$ cat src/rtl/pillar_animator_if.sv
// Pixel-port and handshake bundle between the game-state controller, the pillar
// animator and the shared VGA plotter.
interface pillar_animator_if;
    logic       startAnimation;
    logic [8:0] x;
    logic [7:0] y;
    logic [8:0] colour;
    logic       plot;
    logic       doneAnimation;
    logic [7:0] riseOffset;

    // The controller side drives the request and consumes the plot stream.
    modport master (
        output startAnimation,
        input  x,
        input  y,
        input  colour,
        input  plot,
        input  doneAnimation,
        input  riseOffset
    );

    modport slave (
        input  startAnimation,
        output x,
        output y,
        output colour,
        output plot,
        output doneAnimation,
        output riseOffset
    );
endinterface

$ cat src/rtl/pillar_animator.sv
// Frame-paced rising-pillar animator: one row per step, then a pacing wait.
// Optional edge shading is enabled by defining PILLAR_SHADE_EN.
module pillar_animator #(
    parameter logic [8:0] PILLAR_X0     = 9'd150,
    parameter int         PILLAR_W      = 12,
    parameter logic [7:0] BASE_Y        = 8'd200,
    parameter int         RISE          = 40,
    parameter int         FRAME_TICKS   = 833333,
    parameter logic [8:0] PILLAR_COLOUR = 9'h1B6,
    parameter logic [8:0] EDGE_COLOUR   = 9'h092
) (
    input  logic              clock,
    input  logic              resetn,
    pillar_animator_if.slave  anim
);

    localparam logic [7:0]  COL_LAST   = 8'(PILLAR_W - 1);
    localparam logic [19:0] FRAME_LAST = 20'(FRAME_TICKS - 1);
    localparam logic [7:0]  STEP_LAST  = 8'(RISE - 1);

    typedef enum logic [1:0] {
        IDLE = 2'd0,
        DRAW = 2'd1,
        WAIT = 2'd2,
        DONE = 2'd3
    } state_t;

    state_t      stateReg;
    logic [7:0]  colReg;
    logic [19:0] frameReg;
    logic [7:0]  stepReg;
    logic [7:0]  riseReg;

    logic        plotting;
    logic        edgePixel;

    always_ff @(posedge clock or negedge resetn) begin
        if (!resetn) begin
            stateReg <= IDLE;
            colReg   <= 8'd0;
            frameReg <= 20'd0;
            stepReg  <= 8'd0;
            riseReg  <= 8'd0;
        end else begin
            case (stateReg)
                IDLE: begin
                    // riseOffset keeps the last completed height until a new run starts
                    if (anim.startAnimation) begin
                        stateReg <= DRAW;
                        colReg   <= 8'd0;
                        frameReg <= 20'd0;
                        stepReg  <= 8'd0;
                        riseReg  <= 8'd0;
                    end
                end
                DRAW: begin
                    if (!anim.startAnimation) begin
                        stateReg <= IDLE;
                        colReg   <= 8'd0;
                        frameReg <= 20'd0;
                        stepReg  <= 8'd0;
                        riseReg  <= 8'd0;
                    end else if (colReg == COL_LAST) begin
                        colReg   <= 8'd0;
                        stateReg <= WAIT;
                    end else begin
                        colReg <= colReg + 8'd1;
                    end
                end
                WAIT: begin
                    // Abort is tested first so it beats a coincident frame completion
                    if (!anim.startAnimation) begin
                        stateReg <= IDLE;
                        colReg   <= 8'd0;
                        frameReg <= 20'd0;
                        stepReg  <= 8'd0;
                        riseReg  <= 8'd0;
                    end else if (frameReg == FRAME_LAST) begin
                        frameReg <= 20'd0;
                        riseReg  <= riseReg + 8'd1;
                        if (stepReg == STEP_LAST) begin
                            stateReg <= DONE;
                        end else begin
                            stepReg  <= stepReg + 8'd1;
                            stateReg <= DRAW;
                        end
                    end else begin
                        frameReg <= frameReg + 20'd1;
                    end
                end
                DONE: begin
                    if (!anim.startAnimation) begin
                        stateReg <= IDLE;
                    end
                end
                default: begin
                    stateReg <= IDLE;
                end
            endcase
        end
    end

`ifdef PILLAR_SHADE_EN
    assign edgePixel = (colReg == 8'd0) || (colReg == COL_LAST);
`else
    assign edgePixel = 1'b0;
`endif

    // Pixel outputs are parked at zero whenever no pixel is being written.
    assign plotting           = (stateReg == DRAW);
    assign anim.plot          = plotting;
    assign anim.x             = plotting ? (PILLAR_X0 + {1'b0, colReg}) : 9'd0;
    assign anim.y             = plotting ? (BASE_Y - stepReg) : 8'd0;
    assign anim.colour        = !plotting ? 9'd0 : (edgePixel ? EDGE_COLOUR : PILLAR_COLOUR);
    assign anim.doneAnimation = (stateReg == DONE);
    assign anim.riseOffset    = riseReg;

endmodule
$ cat src/flat_wrapper.sv
// flat-port wrapper written by rule: the top's interface ports become plain ports
module pillar_animator_flat 
#(
    parameter logic [8:0] PILLAR_X0     = 9'd150,
    parameter int         PILLAR_W      = 12,
    parameter logic [7:0] BASE_Y        = 8'd200,
    parameter int         RISE          = 40,
    parameter int         FRAME_TICKS   = 833333,
    parameter logic [8:0] PILLAR_COLOUR = 9'h1B6,
    parameter logic [8:0] EDGE_COLOUR   = 9'h092
)
  (clock, resetn, anim_startAnimation, anim_x, anim_y, anim_colour, anim_plot, anim_doneAnimation, anim_riseOffset);
  pillar_animator_if anim_i ();
  input  logic clock;
  input  logic resetn;
  input wire logic [$bits(anim_i.startAnimation)-1:0] anim_startAnimation;
  output wire logic [$bits(anim_i.x)-1:0] anim_x;
  output wire logic [$bits(anim_i.y)-1:0] anim_y;
  output wire logic [$bits(anim_i.colour)-1:0] anim_colour;
  output wire logic [$bits(anim_i.plot)-1:0] anim_plot;
  output wire logic [$bits(anim_i.doneAnimation)-1:0] anim_doneAnimation;
  output wire logic [$bits(anim_i.riseOffset)-1:0] anim_riseOffset;
  assign anim_i.startAnimation = anim_startAnimation;
  assign anim_x = anim_i.x;
  assign anim_y = anim_i.y;
  assign anim_colour = anim_i.colour;
  assign anim_plot = anim_i.plot;
  assign anim_doneAnimation = anim_i.doneAnimation;
  assign anim_riseOffset = anim_i.riseOffset;
  pillar_animator #(.PILLAR_X0(PILLAR_X0), .PILLAR_W(PILLAR_W), .BASE_Y(BASE_Y), .RISE(RISE), .FRAME_TICKS(FRAME_TICKS), .PILLAR_COLOUR(PILLAR_COLOUR), .EDGE_COLOUR(EDGE_COLOUR)) u_core (.clock(clock), .resetn(resetn), .anim(anim_i));
endmodule
$ cat config.mk
export PLATFORM = ihp-sg13g2
export DESIGN_NAME = pillar_animator_flat
export DESIGN_NICKNAME = d
export VERILOG_FILES = /design/src/rtl/pillar_animator_if.sv /design/src/rtl/pillar_animator.sv /design/src/flat_wrapper.sv
export SDC_FILE = /design/constraint.sdc
export NUM_CORES = 1
export LEC_CHECK = 0
export BUFFER_PORTS_ARGS = -buffer_cell sg13g2_buf_1
export CORE_MARGIN = 24
export CORE_UTILIZATION = 55
export CTS_BUF_LIST = sg13g2_buf_2
export CTS_CLUSTER_DIAMETER = 60
export CTS_CLUSTER_SIZE = 8
export DETAILED_ROUTE_END_ITERATION = 6
export PLACE_DENSITY = 0.77
export SYNTH_ARGS = -nofsm -noshare
export SYNTH_HDL_FRONTEND = slang
export SYNTH_SLANG_ARGS = --single-unit
export TNS_END_PERCENT = 100
$ cat constraint.sdc
create_clock -name clock -period 3.1 [get_ports clock]
set_input_delay 0.31 -clock clock [delete_from_list [all_inputs] [get_ports clock]]
set_output_delay 0.31 -clock clock [all_outputs]
set_load 0.05 [all_outputs]
* Yosys cells after proc, flatten, opt, wreduce, memory -nomap -nowiden
Cells that the tools add are included.
** Storage, ports and cells
- Register bits after elaboration :: 46
- Input port bits :: 3
** Operators by class
- Add/sub/neg operators :: 6
- Equal/unequal tests :: 13
- Mux-type cells :: 28
- Reductions and logical operators :: 7
** Operator list (count)
- $mux W20 :: 4
- $mux W8 :: 10
- $pmux W8 S3 :: 3
- $pmux W20 S3 :: 1
- $add A8 B1 Y8 const B :: 3
- $add A20 B1 Y20 const B :: 1
- $eq A20 B20 Y1 const B :: 1
- $mux W9 :: 2
- $mux W2 :: 7
- $add A8 B8 Y9 const A :: 1
- $eq A8 B4 Y1 const B :: 1
- $eq A8 B6 Y1 const B :: 1
- $ne A2 B2 Y1 const B :: 4
- $pmux W2 S4 :: 1
- $reduce_and A4 Y1 :: 2
- $sub A8 B8 Y8 const A :: 1
- $ne A3 B3 Y1 const B :: 2
- $reduce_and A3 Y1 :: 2
- $reduce_and A5 Y1 :: 1
- $eq A2 B2 Y1 const B :: 2
- $ne A3 B2 Y1 const B :: 1
- $reduce_bool A3 Y1 :: 1
- $eq A2 B1 Y1 const B :: 1
- $logic_not A2 Y1 :: 1

* Longest topological paths before layout
Gate-level depths: netlist of the first run.
- Depth in word-level cells :: 5
- Mapped depth :: 8
- Mapped depth without buffers :: 5

* Worst setup path before layout of the first run
No wires, ideal clock.
- Path kind :: reg2out
- Start :: register u_core.stepReg[1]
- End :: output port anim_y[5]
- Arrival :: 1.123 ns
- Path slack :: 1.667 ns
- Cell stages (with the launch flop) :: 5
- Path buffers :: 0
- Cells stage by stage :: dfrbpq_1 nor3_1 o21ai_1 and2_1 nor3_1
** Between the ends
- Cells in the longest elaborated chain, start to end :: 2
** RTL lines
- start, declared :: RTL line pillar_animator.sv:31 : logic [7:0] stepReg;
- start signal, assigned :: RTL line pillar_animator.sv:84 : stepReg <= stepReg + 8'd1;
- $sub A8 B8 Y8 :: RTL line pillar_animator.sv:113 : assign anim.y = plotting ? (BASE_Y - stepReg) : 8'd0;
- $mux W8 :: RTL line pillar_animator.sv:113
- end, declared :: RTL line flat_wrapper.sv:18 : output wire logic [$bits(anim_i.y)-1:0] anim_y;
No other way between the ends.

* Worst setup path after layout of the first run
- Start :: register u_core.stepReg[1]
- End :: output port anim_y[6]
Same word-level chain as after synthesis.

==> results.toml, run 1 <==
[finish]
drive_gt1_share_pct = 3.318
register_area_um2 = 2253
fillers = 506
nets = 425
multiInputGateArea_um2 = 2752
final_cells = 422
postLayoutCellArea_um2 = 5650
final_util_pct = 60.76
area_growth_pct = 5.381
antennaDiodeCount = 0

[route]
viasPerCell = 6.455
wirelength_um = 9882
ant_nets = 0
wire_per_inst_um = 23.42
drt_iter0_markers = 165
drc = 0
vias = 2724
drt-pass1-iter-count = 4

[die]
die_w_um = 146.7
placementRows = 25
die-height_um = 146.7
core-area_um2 = 9299
pin_count = 39
initial_core_util_pct = 57.66
taps = 0
die-area_um2 = 21530

[grt]
antenna_found_initial = 0
busiest_layer = "Metal2"
use_metal3_pct = 10.52
overflow = 0
metal2_usage_pct = 16.12
grt_first_pass_wirelength_um = 16280
grt_max_degree = 9
use_metal4_pct = 0
globalRouteTotalUtil_pct = 6.504
grt_pass1_vias = 2673

[clock_network]
cts_resized = 0
cts_tree = "built"
hold_buffers = 0
cts_buffers = 9
cts_sinks = 46
cts_root_buffer = "buf_2"
clockBufferDepth = 2
cts_setup_buffers = 0
cts.clk_slew.worst_paths_ps = 70
h-tree-depth = 3
clk_latency_ps = 260

[worst_setup_path]
r2r_cells = 7
worstSetupPathType = "reg2out"
path_delay_family = "simple AND/OR/NAND/NOR gates"
crit_fanout = 7
required_ps = 2790
crit_buf_inv = 1
r2r_end = "u_core.stepReg[0]"
cp_common_cell = "nor2_1"
rr_startpoint = "u_core.frameReg[8]"
crit_chain = "nor3_1 -> o21ai_1 -> nor2_1 -> xnor2_1 -> nor2_1 -> buf_1"
start_kind = "flip-flop"
crit_path_end_kind = "primary output"
slowest_stage = "nor3_1"
reg2reg_slack_ps = 1520
cp.arrival_ps = 1450
critPathMaxStageDelay_ps = 280

[yosys]
ys_ff_latch = 46
ys_top_cells_by_count = "nor2_1, dfrbpq_1, o21ai_1, nand2_1, nand3_1"
netlist.area_leader.share_pct = 42.03
ys_seq_area_share_pct = 42.03
synth_cell_types = 32
synth_compound_area_share_pct = 11.90
synthXorXnorAreaFrac_pct = 5.957
ys_warn_count = 1
synth_area_um2 = 5362
yosys.area_share.simple_pct = 33.47
synth_ff_type = "dfrbpq_1"
netlist_instances = 375
synth_area_leaders = "dfrbpq_1, nor2_1, o21ai_1, nand2_1, xnor2_1"
synth_comb_area_leader = "simple AND/OR/NAND/NOR gates"
synth_top_area_cell = "dfrbpq_1"
syn_area_per_cell_um2 = 14.30
yosysMostFrequentCell = "nor2_1"
synthMuxAreaShare_pct = 0

[timing]
setup_ws_ps = 1337
finalHoldViolCount = 0
rsz0062_at_grt = "false"
fin_worst_skew_ps = 14.36
fmax_mhz = 567.3
fin_crit_sh_pct = 56.86
worst_pin_slew_ps = 427.5
slew_headroom_pct = 82.95
maxSlewViolCount = 0
fin_crit_ps = 1763
whs_ps = 310.5
finalSetupTns_ps = 0
drv_fanout = 0
final-setup-viol-count = 0

[placement]
placed_area_um2 = 5558
place_congestion = 0.5201
place.port_buffers = 35
place_hpwl_um = 7579
dp_cells = 411
place_ws_ps = 1476

[flow_run]
drv_cap = 0

[hold_path]
worstHoldPathType = "in2async"

[pwr]
leakagePower_nw = 247.8
p_per_area_nw_per_um2 = 244.2
power_mw = 1.380
peakVddDrop_v = 0.003425

[status]
status = "completed"
-- state kept, by name (all words and copies together) (netlist names) --
register,flops
u_core.anim.riseOffset,8
u_core.colReg,8
u_core.frameReg,20
u_core.stateReg,2
u_core.stepReg,8
-- layout make-up --
cell class | instances | area share (%)
multi-input cells | 285 | 48.72
flip-flops and latches | 46 | 39.88
repair buffers | 61 | 7.836
inverters | 16 | 1.541
clock buffers | 9 | 1.445
tie cells | 3 | 0.3854
clock inverters | 2 | 0.1927
-- cell usage in the layout, fill, tap and decap left out, types with 8 or more instances in the layout --
| master | count |
|---|---|
| nand4_1 | 15 |
| nor3_1 | 18 |
| nor2_1 | 50 |
| a22oi_1 | 12 |
| nand3_1 | 20 |
| xnor2_1 | 15 |
| nand2b_1 | 8 |
| buf_1 | 61 |
| inv_1 | 18 |
| o21ai_1 | 40 |
| a21oi_1 | 13 |
| nand2_1 | 34 |
| dfrbpq_1 | 46 |
| nor4_1 | 8 |
| buf_2 | 9 |
-- power by group --
part           total [mW]  switching [mW]  internal [mW]
Sequential          0.843          0.0186          0.824
Combinational       0.352           0.274         0.0780
Clock               0.185           0.125         0.0595
-- how the worst max path moves through the flow --
stage,to,slack (ps),start,cells after the start
4_1_cts,anim_y[6],1310,u_core.stepReg[1],6
2_1_floorplan,anim_y[5],1670,u_core.stepReg[1],4
5_1_grt,anim_y[6],1160,u_core.stepReg[1],6
6_report,anim_y[6],1340,u_core.stepReg[1],6
3_3_place_gp,u_core.anim.riseOffset[6],1510,anim_startAnimation,6
3_5_place_dp,u_core.anim.riseOffset[1],1480,anim_startAnimation,6
-- cells by family (layout without fill, tap and decap cells) --
kind of cell,after synthesis,after routing
DFF,46,46
buffers and inverters,43,88
and+or+nand+nor,196,196
other,1,3
xor gates and xnor gates,22,22
AOI/OAI and AO/OA,67,67
-- worst register-to-register path: stages, from the launching register on --
cell      delay [ps]
dfrbpq_1         240
nand3_1          190
or3_1            230
or3_2            240
buf_1            150
buf_1            180
nand2_1          140
a21oi_1           90
-- metal layers --
metal   share of wire (%)  routed length [µm]  vias to the layer above
Metal1                  -                   -                     1433
Metal3                 46                4580                       69
Metal2                 49                4862                     1222
Metal5                  0                   0                        -
Metal4                4.4                 439                        0
Power figures use the tool's default switching activity.
==> run 2, diff against run 1 <==
==> constraint.sdc (replaced) <==
create_clock -name clock -period 1.8 [get_ports clock]
set_input_delay 0.18 -clock clock [delete_from_list [all_inputs] [get_ports clock]]
set_output_delay 0.18 -clock clock [all_outputs]
set_load 0.05 [all_outputs]
==> run 2 against run 1 <==
Compared with the run above: routed wire length is 3.0% higher; global-route usage hardly changed; critical path depth stayed put; worst setup slack worse by 1100 ps; non-clock buffer count is 7 higher; largest cell class unchanged; worst hold slack worse by 140 ps; clock-buffer cell count stayed put.
==> results.toml, run 2 (synthesis gave the netlist of run 1 again) <==
[status]
status = "completed"

[route]
drt-pass1-iter-count = 4
drt_iter0_markers = 225
wirelength_um = 10180
drc = 0
vias = 2853
ant_nets = 0
wire_per_inst_um = 23.72
viasPerCell = 6.650

[worst_setup_path]
required_ps = 1620
crit_fanout = 8
crit_buf_inv = 4
cp_common_cell = "buf_1"
worstSetupPathType = "reg2out"
path_delay_family = "buffers and inverters"
start_kind = "flip-flop"
critPathMaxStageDelay_ps = 240
slowest_stage = "dfrbpq_1"
cp.arrival_ps = 1410
crit_path_end_kind = "primary output"
crit_chain = "buf_1 -> nand2b_1 -> inv_1 -> buf_1 -> and2_1 -> buf_1"

[die]
die_w_um = 146.7
die-area_um2 = 21530
core-area_um2 = 9299
pin_count = 39
die-height_um = 146.7
taps = 0
placementRows = 25
initial_core_util_pct = 57.66

[pwr]
p_int_mw = 1.665
seqPwrFrac_pct = 60.6
power_switching_mw = 0.7352
p_per_area_nw_per_um2 = 420.2
clkPwrFrac_pct = 13.4
power_mw = 2.400
leakagePower_nw = 244.6
peakVddDrop_v = 0.004471
p_comb_share_pct = 26.1
switching_share_pct = 30.63

[clock_network]
cts_buffers = 9
cts_sinks = 46
cts.clk_slew.worst_paths_ps = 80
cts_tree = "built"
cts_root_buffer = "buf_2"
clk_latency_ps = 260
cts_setup_buffers = 0
clockBufferDepth = 2
h-tree-depth = 3
cts_resized = 0
hold_buffers = 0

[grt]
grt_max_degree = 9
grt_pass1_vias = 2705
overflow = 0
antenna_found_initial = 0
grt_first_pass_wirelength_um = 16310
globalRouteTotalUtil_pct = 6.551

[timing]
slew_headroom_pct = 85.61
fin_crit_sh_pct = 88.60
maxSlewViolCount = 0
fmax_mhz = 627.0
worst_pin_slew_ps = 360.8
setup_ws_ps = 205.2
final-setup-viol-count = 0
finalSetupTns_ps = 0
rsz0062_at_grt = "false"
finalHoldViolCount = 0
fin_crit_ps = 1595
drv_fanout = 0
whs_ps = 172.2
fin_worst_skew_ps = 11.92

[placement]
place_hpwl_um = 7816
place.port_buffers = 35
placed_area_um2 = 5619
place_congestion = 0.5182
place_ws_ps = 376.2
dp_cells = 418

[finish]
fillers = 500
final_common_cell = "buf_1"
final_cells = 429
nets = 432
largest_reg_flops = 20
antennaDiodeCount = 0
final_util_pct = 61.42
postLayoutCellArea_um2 = 5712
layout_common_cells = "buf_1, nor2_1, dfrbpq_1"
drive_gt1_share_pct = 3.963
area_growth_pct = 6.531
top_register = "u_core.frameReg"

[flow_run]
drv_cap = 0

[hold_path]
worstHoldPathType = "in2reg"
[run 2: cell types whose count changed in the layout (fill, tap and decap cells not counted), sizes merged]
| cell | before | now |
|---|---|---|
| buf | 70 | 77 |
[run 2: cell type report]
cell class                      instances  area [µm²]  share of cell area, %
Timing Repair Buffer                   68       504.4                  8.831
Sequential cell                        46        2253                  39.45
Inverter                               16       87.09                  1.525
Clock buffer                            9       81.65                  1.429
Clock inverter                          2       10.89                 0.1906
Multi-Input combinational cell        285        2752                  48.19
Tie cell                                3       21.77                 0.3812
[run 2: final timing paths]
check                                    start                   endpoint  slack, ps  depth (start not counted)
min reg2reg                u_core.frameReg[19]        u_core.frameReg[19]        330                          2
min in group asynchronous               resetn        u_core.frameReg[15]        190                          1
max                         u_core.stateReg[0]                  anim_x[0]        210                          6
min                        anim_startAnimation         u_core.stateReg[0]        170                          3
max reg2reg                 u_core.frameReg[1]  u_core.anim.riseOffset[7]        350                          7
max in group asynchronous               resetn          u_core.stepReg[6]       1120                          3
[run 2: power groups by stage]
stage | Clock [mW] | Combinational (mW) | Sequential, mW
6_report | 0.321 | 0.626 | 1.45
5_1_grt | 0.368 | 0.678 | 1.45
4_1_cts | 0.331 | 0.629 | 1.45
3_5_place_dp | 0 | 0.628 | 1.48
3_3_place_gp | 0 | 0.618 | 1.48
2_1_floorplan | 0 | 0.483 | 1.47
[run 2: tightest hold or removal path: cells and delay by family]
family | cells | cell delay [ps]
AND/OR/NAND/NOR | 1 | 60
buffers and inverters | 1 | 110
AO/OA/AOI/OAI | 1 | 50
[run 2: metal layers]
| metal | GRT usage, % | wire length, µm | vias to the layer above | share of wire [%] |
|---|---|---|---|---|
| Metal2 | 16.19 | 5130 | 1313 | 50 |
| Metal5 | 0 | 88 | - | 0.86 |
| Metal3 | 10.44 | 4522 | 93 | 44 |
| Metal4 | 0.2549 | 435 | 6 | 4.3 |
| Metal1 | - | - | 1441 | - |
==> run 3, diff against run 2 <==
--- a/config.mk
+++ b/config.mk
@@ -5,6 +5,7 @@
 export SDC_FILE = /design/constraint.sdc
 export NUM_CORES = 1
 export LEC_CHECK = 0
+export ABC_AREA = 1
 export BUFFER_PORTS_ARGS = -buffer_cell sg13g2_buf_1
 export CORE_MARGIN = 24
 export CORE_UTILIZATION = 55
@@ -12,7 +13,7 @@
 export CTS_CLUSTER_DIAMETER = 60
 export CTS_CLUSTER_SIZE = 8
 export DETAILED_ROUTE_END_ITERATION = 6
-export PLACE_DENSITY = 0.77
+export PLACE_DENSITY = 0.78
 export SYNTH_ARGS = -nofsm -noshare
 export SYNTH_HDL_FRONTEND = slang
 export SYNTH_SLANG_ARGS = --single-unit
==> run 3 against run 2 <==
Compared with the run above: utilization is 0.22 points higher; combinational power is 56% higher; non-clock buffer count is 15 lower; clock skew is 2.4 ps lower; fmax is 0.98% lower; flip-flop and latch count stayed put; sequential share of layout area is 3.6 points higher; routed wire length is 17% lower; die area is 6.5% lower; register-to-register slack better by 20 ps; synthesized cell count is 2.4% lower; worst setup slack worse by 16 ps; critical endpoint is now anim_y[6].
==> results.toml, run 3 <==
[status]
status = "completed"

[finish]
top_register = "u_core.frameReg"
area_growth_pct = 8.052
final_util_pct = 61.65
final_common_cell = "inv_1"
largest_reg_flops = 20
fillers = 477
nets = 422
drive_gt1_share_pct = 7.160
antennaDiodeCount = 0
postLayoutCellArea_um2 = 5235
layout_common_cells = "inv_1, nand2_1, buf_1"
final_cells = 419

[placement]
place_congestion = 0.5336
place_hpwl_um = 6857
placed_area_um2 = 5138
place.port_buffers = 35
dp_cells = 408

[grt]
grt_first_pass_wirelength_um = 14170
globalRouteTotalUtil_pct = 6.194
grt_pass1_vias = 2431
grt_max_degree = 9
overflow = 0
antenna_found_initial = 0

[die]
placementRows = 24
pin_count = 39
die_w_um = 141.9
die-area_um2 = 20120
initial_core_util_pct = 57.05
die-height_um = 141.9
core-area_um2 = 8491
taps = 0

[yosys]
netlist_instances = 366
netlist.area_leader.share_pct = 46.52
ys_top_cells_by_count = "inv_1, nand2_1, nor2_1, dfrbpq_1, nor3_1"
ys_ff_latch = 46
ys_warn_count = 1
synth_area_leaders = "dfrbpq_1, nand2_1, nor2_1, inv_1, nor3_1"
synth_area_um2 = 4844
syn_area_per_cell_um2 = 13.24
yosysMostFrequentCell = "inv_1"
ys_seq_area_share_pct = 46.52
synth_top_area_cell = "dfrbpq_1"
synth_ff_type = "dfrbpq_1"
synth_cell_types = 29

[timing]
final-setup-viol-count = 0
maxSlewViolCount = 0
finalHoldViolCount = 0
finalSetupTns_ps = 0
fin_crit_sh_pct = 89.48
fin_worst_skew_ps = 9.513
drv_fanout = 0
slew_headroom_pct = 85.01
fin_crit_ps = 1611
worst_pin_slew_ps = 375.8
whs_ps = 154.9
rsz0062_at_grt = "false"
fmax_mhz = 620.9

[clock_network]
h-tree-depth = 3
cts_root_buffer = "buf_2"
cts.clk_slew.worst_paths_ps = 70
clk_latency_ps = 260
cts_buffers = 9
hold_buffers = 0
clockBufferDepth = 2
cts_tree = "built"
cts_sinks = 46

[worst_setup_path]
crit_buf_inv = 2
crit_path_end_kind = "primary output"
critPathMaxStageDelay_ps = 220
worstSetupPathType = "reg2out"
start_kind = "flip-flop"
slowest_stage = "dfrbpq_1"
cp.arrival_ps = 1430
crit_chain = "nor2_1 -> inv_1 -> o21ai_1 -> nand2_1 -> nor2_1 -> nand2_1 -> a21oi_1 -> buf_1"
crit_fanout = 5
required_ps = 1620
path_delay_family = "simple AND/OR/NAND/NOR gates"

[flow_run]
drv_cap = 0

[route]
drt_iter0_markers = 178
drt-pass1-iter-count = 5
drc = 0
viasPerCell = 5.811
ant_nets = 0
wirelength_um = 8461
vias = 2435
wire_per_inst_um = 20.19

[hold_path]
worstHoldPathType = "in2async"

[pwr]
p_per_area_nw_per_um2 = 533.1
peakVddDrop_v = 0.008035
leakagePower_nw = 217.1
==> run 3: cell types whose count changed after synthesis, sizes merged, moves of 8 or more <==
cell   before  now
a21oi      14   30
a22oi      12    0
buf        27   13
xnor2      15    2
or3         8    0
nand2      34   59
inv        16   60
nand4      15    3
o21ai      40   22
nor3       18   35
==> run 3: where the power goes <==
group / switching, mW / total (mW) / internal, mW
sequential: 0.0383 / 1.50 / 1.46
clock: 0.211 / 0.314 / 0.102
combinational: 0.772 / 0.975 / 0.203
==> run 3: stage by stage <==
stage          total power, mW  setup slack, ps
2_1_floorplan            2.271            274.2
3_3_place_gp             2.485            459.3
3_5_place_dp             2.503            383.2
4_1_cts                  2.800            150.0
5_1_grt                  2.923            1.390
6_report                 2.791            189.4
==> run 3: logic make-up (layout without fill, tap and decap cells) <==
| family | after synthesis | after routing | synth area share, % |
|---|---|---|---|
| XOR/XNOR | 2 | 2 | 0.5993 |
| flip-flops | 46 | 46 | 46.52 |
| other | 1 | 3 | 0.1498 |
| AND/OR/NAND/NOR | 190 | 190 | 33.18 |
| AO/OA/AOI/OAI | 54 | 54 | 10.41 |
| buffers and inverters | 73 | 124 | 9.139 |
==> run 3: timing repair <==
action                                 4_1_cts  5_1_grt
resized for setup                            0        2
endpoints found under the hold margin        0        0
setup endpoints to repair                    0        2
setup buffers                                0        0
==> run 3: final timing paths <==
path,from,end,slack (ps),cells after the start
max,u_core.stepReg[0],anim_y[6],190,8
min,resetn,u_core.colReg[3],150,1
max reg2reg,u_core.frameReg[15],u_core.anim.riseOffset[1],370,11
min reg2reg,u_core.anim.riseOffset[2],u_core.anim.riseOffset[2],310,2
max in group asynchronous,resetn,u_core.anim.riseOffset[0],1120,3
min in group clock,anim_startAnimation,u_core.frameReg[1],190,3
==> run 3: per-layer routing <==
metal	vias to the layer above	wire, µm	global-route usage (%)
Metal1	1302	-	-
Metal2	1086	4316	15.22
Metal3	45	3931	10.11
Metal4	2	200	0
Metal5	-	12	0
==> run 3: layout make-up <==
cell class | count | area [µm²] | share of cell area (%)
clock buffer | 9 | 81.65 | 1.560
tie | 3 | 21.77 | 0.4159
multi-input combinational | 246 | 2141 | 40.90
sequential | 46 | 2253 | 43.05
inverter | 60 | 337.5 | 6.447
clock inverter | 2 | 10.89 | 0.2080
timing repair buffer | 53 | 388.3 | 7.418
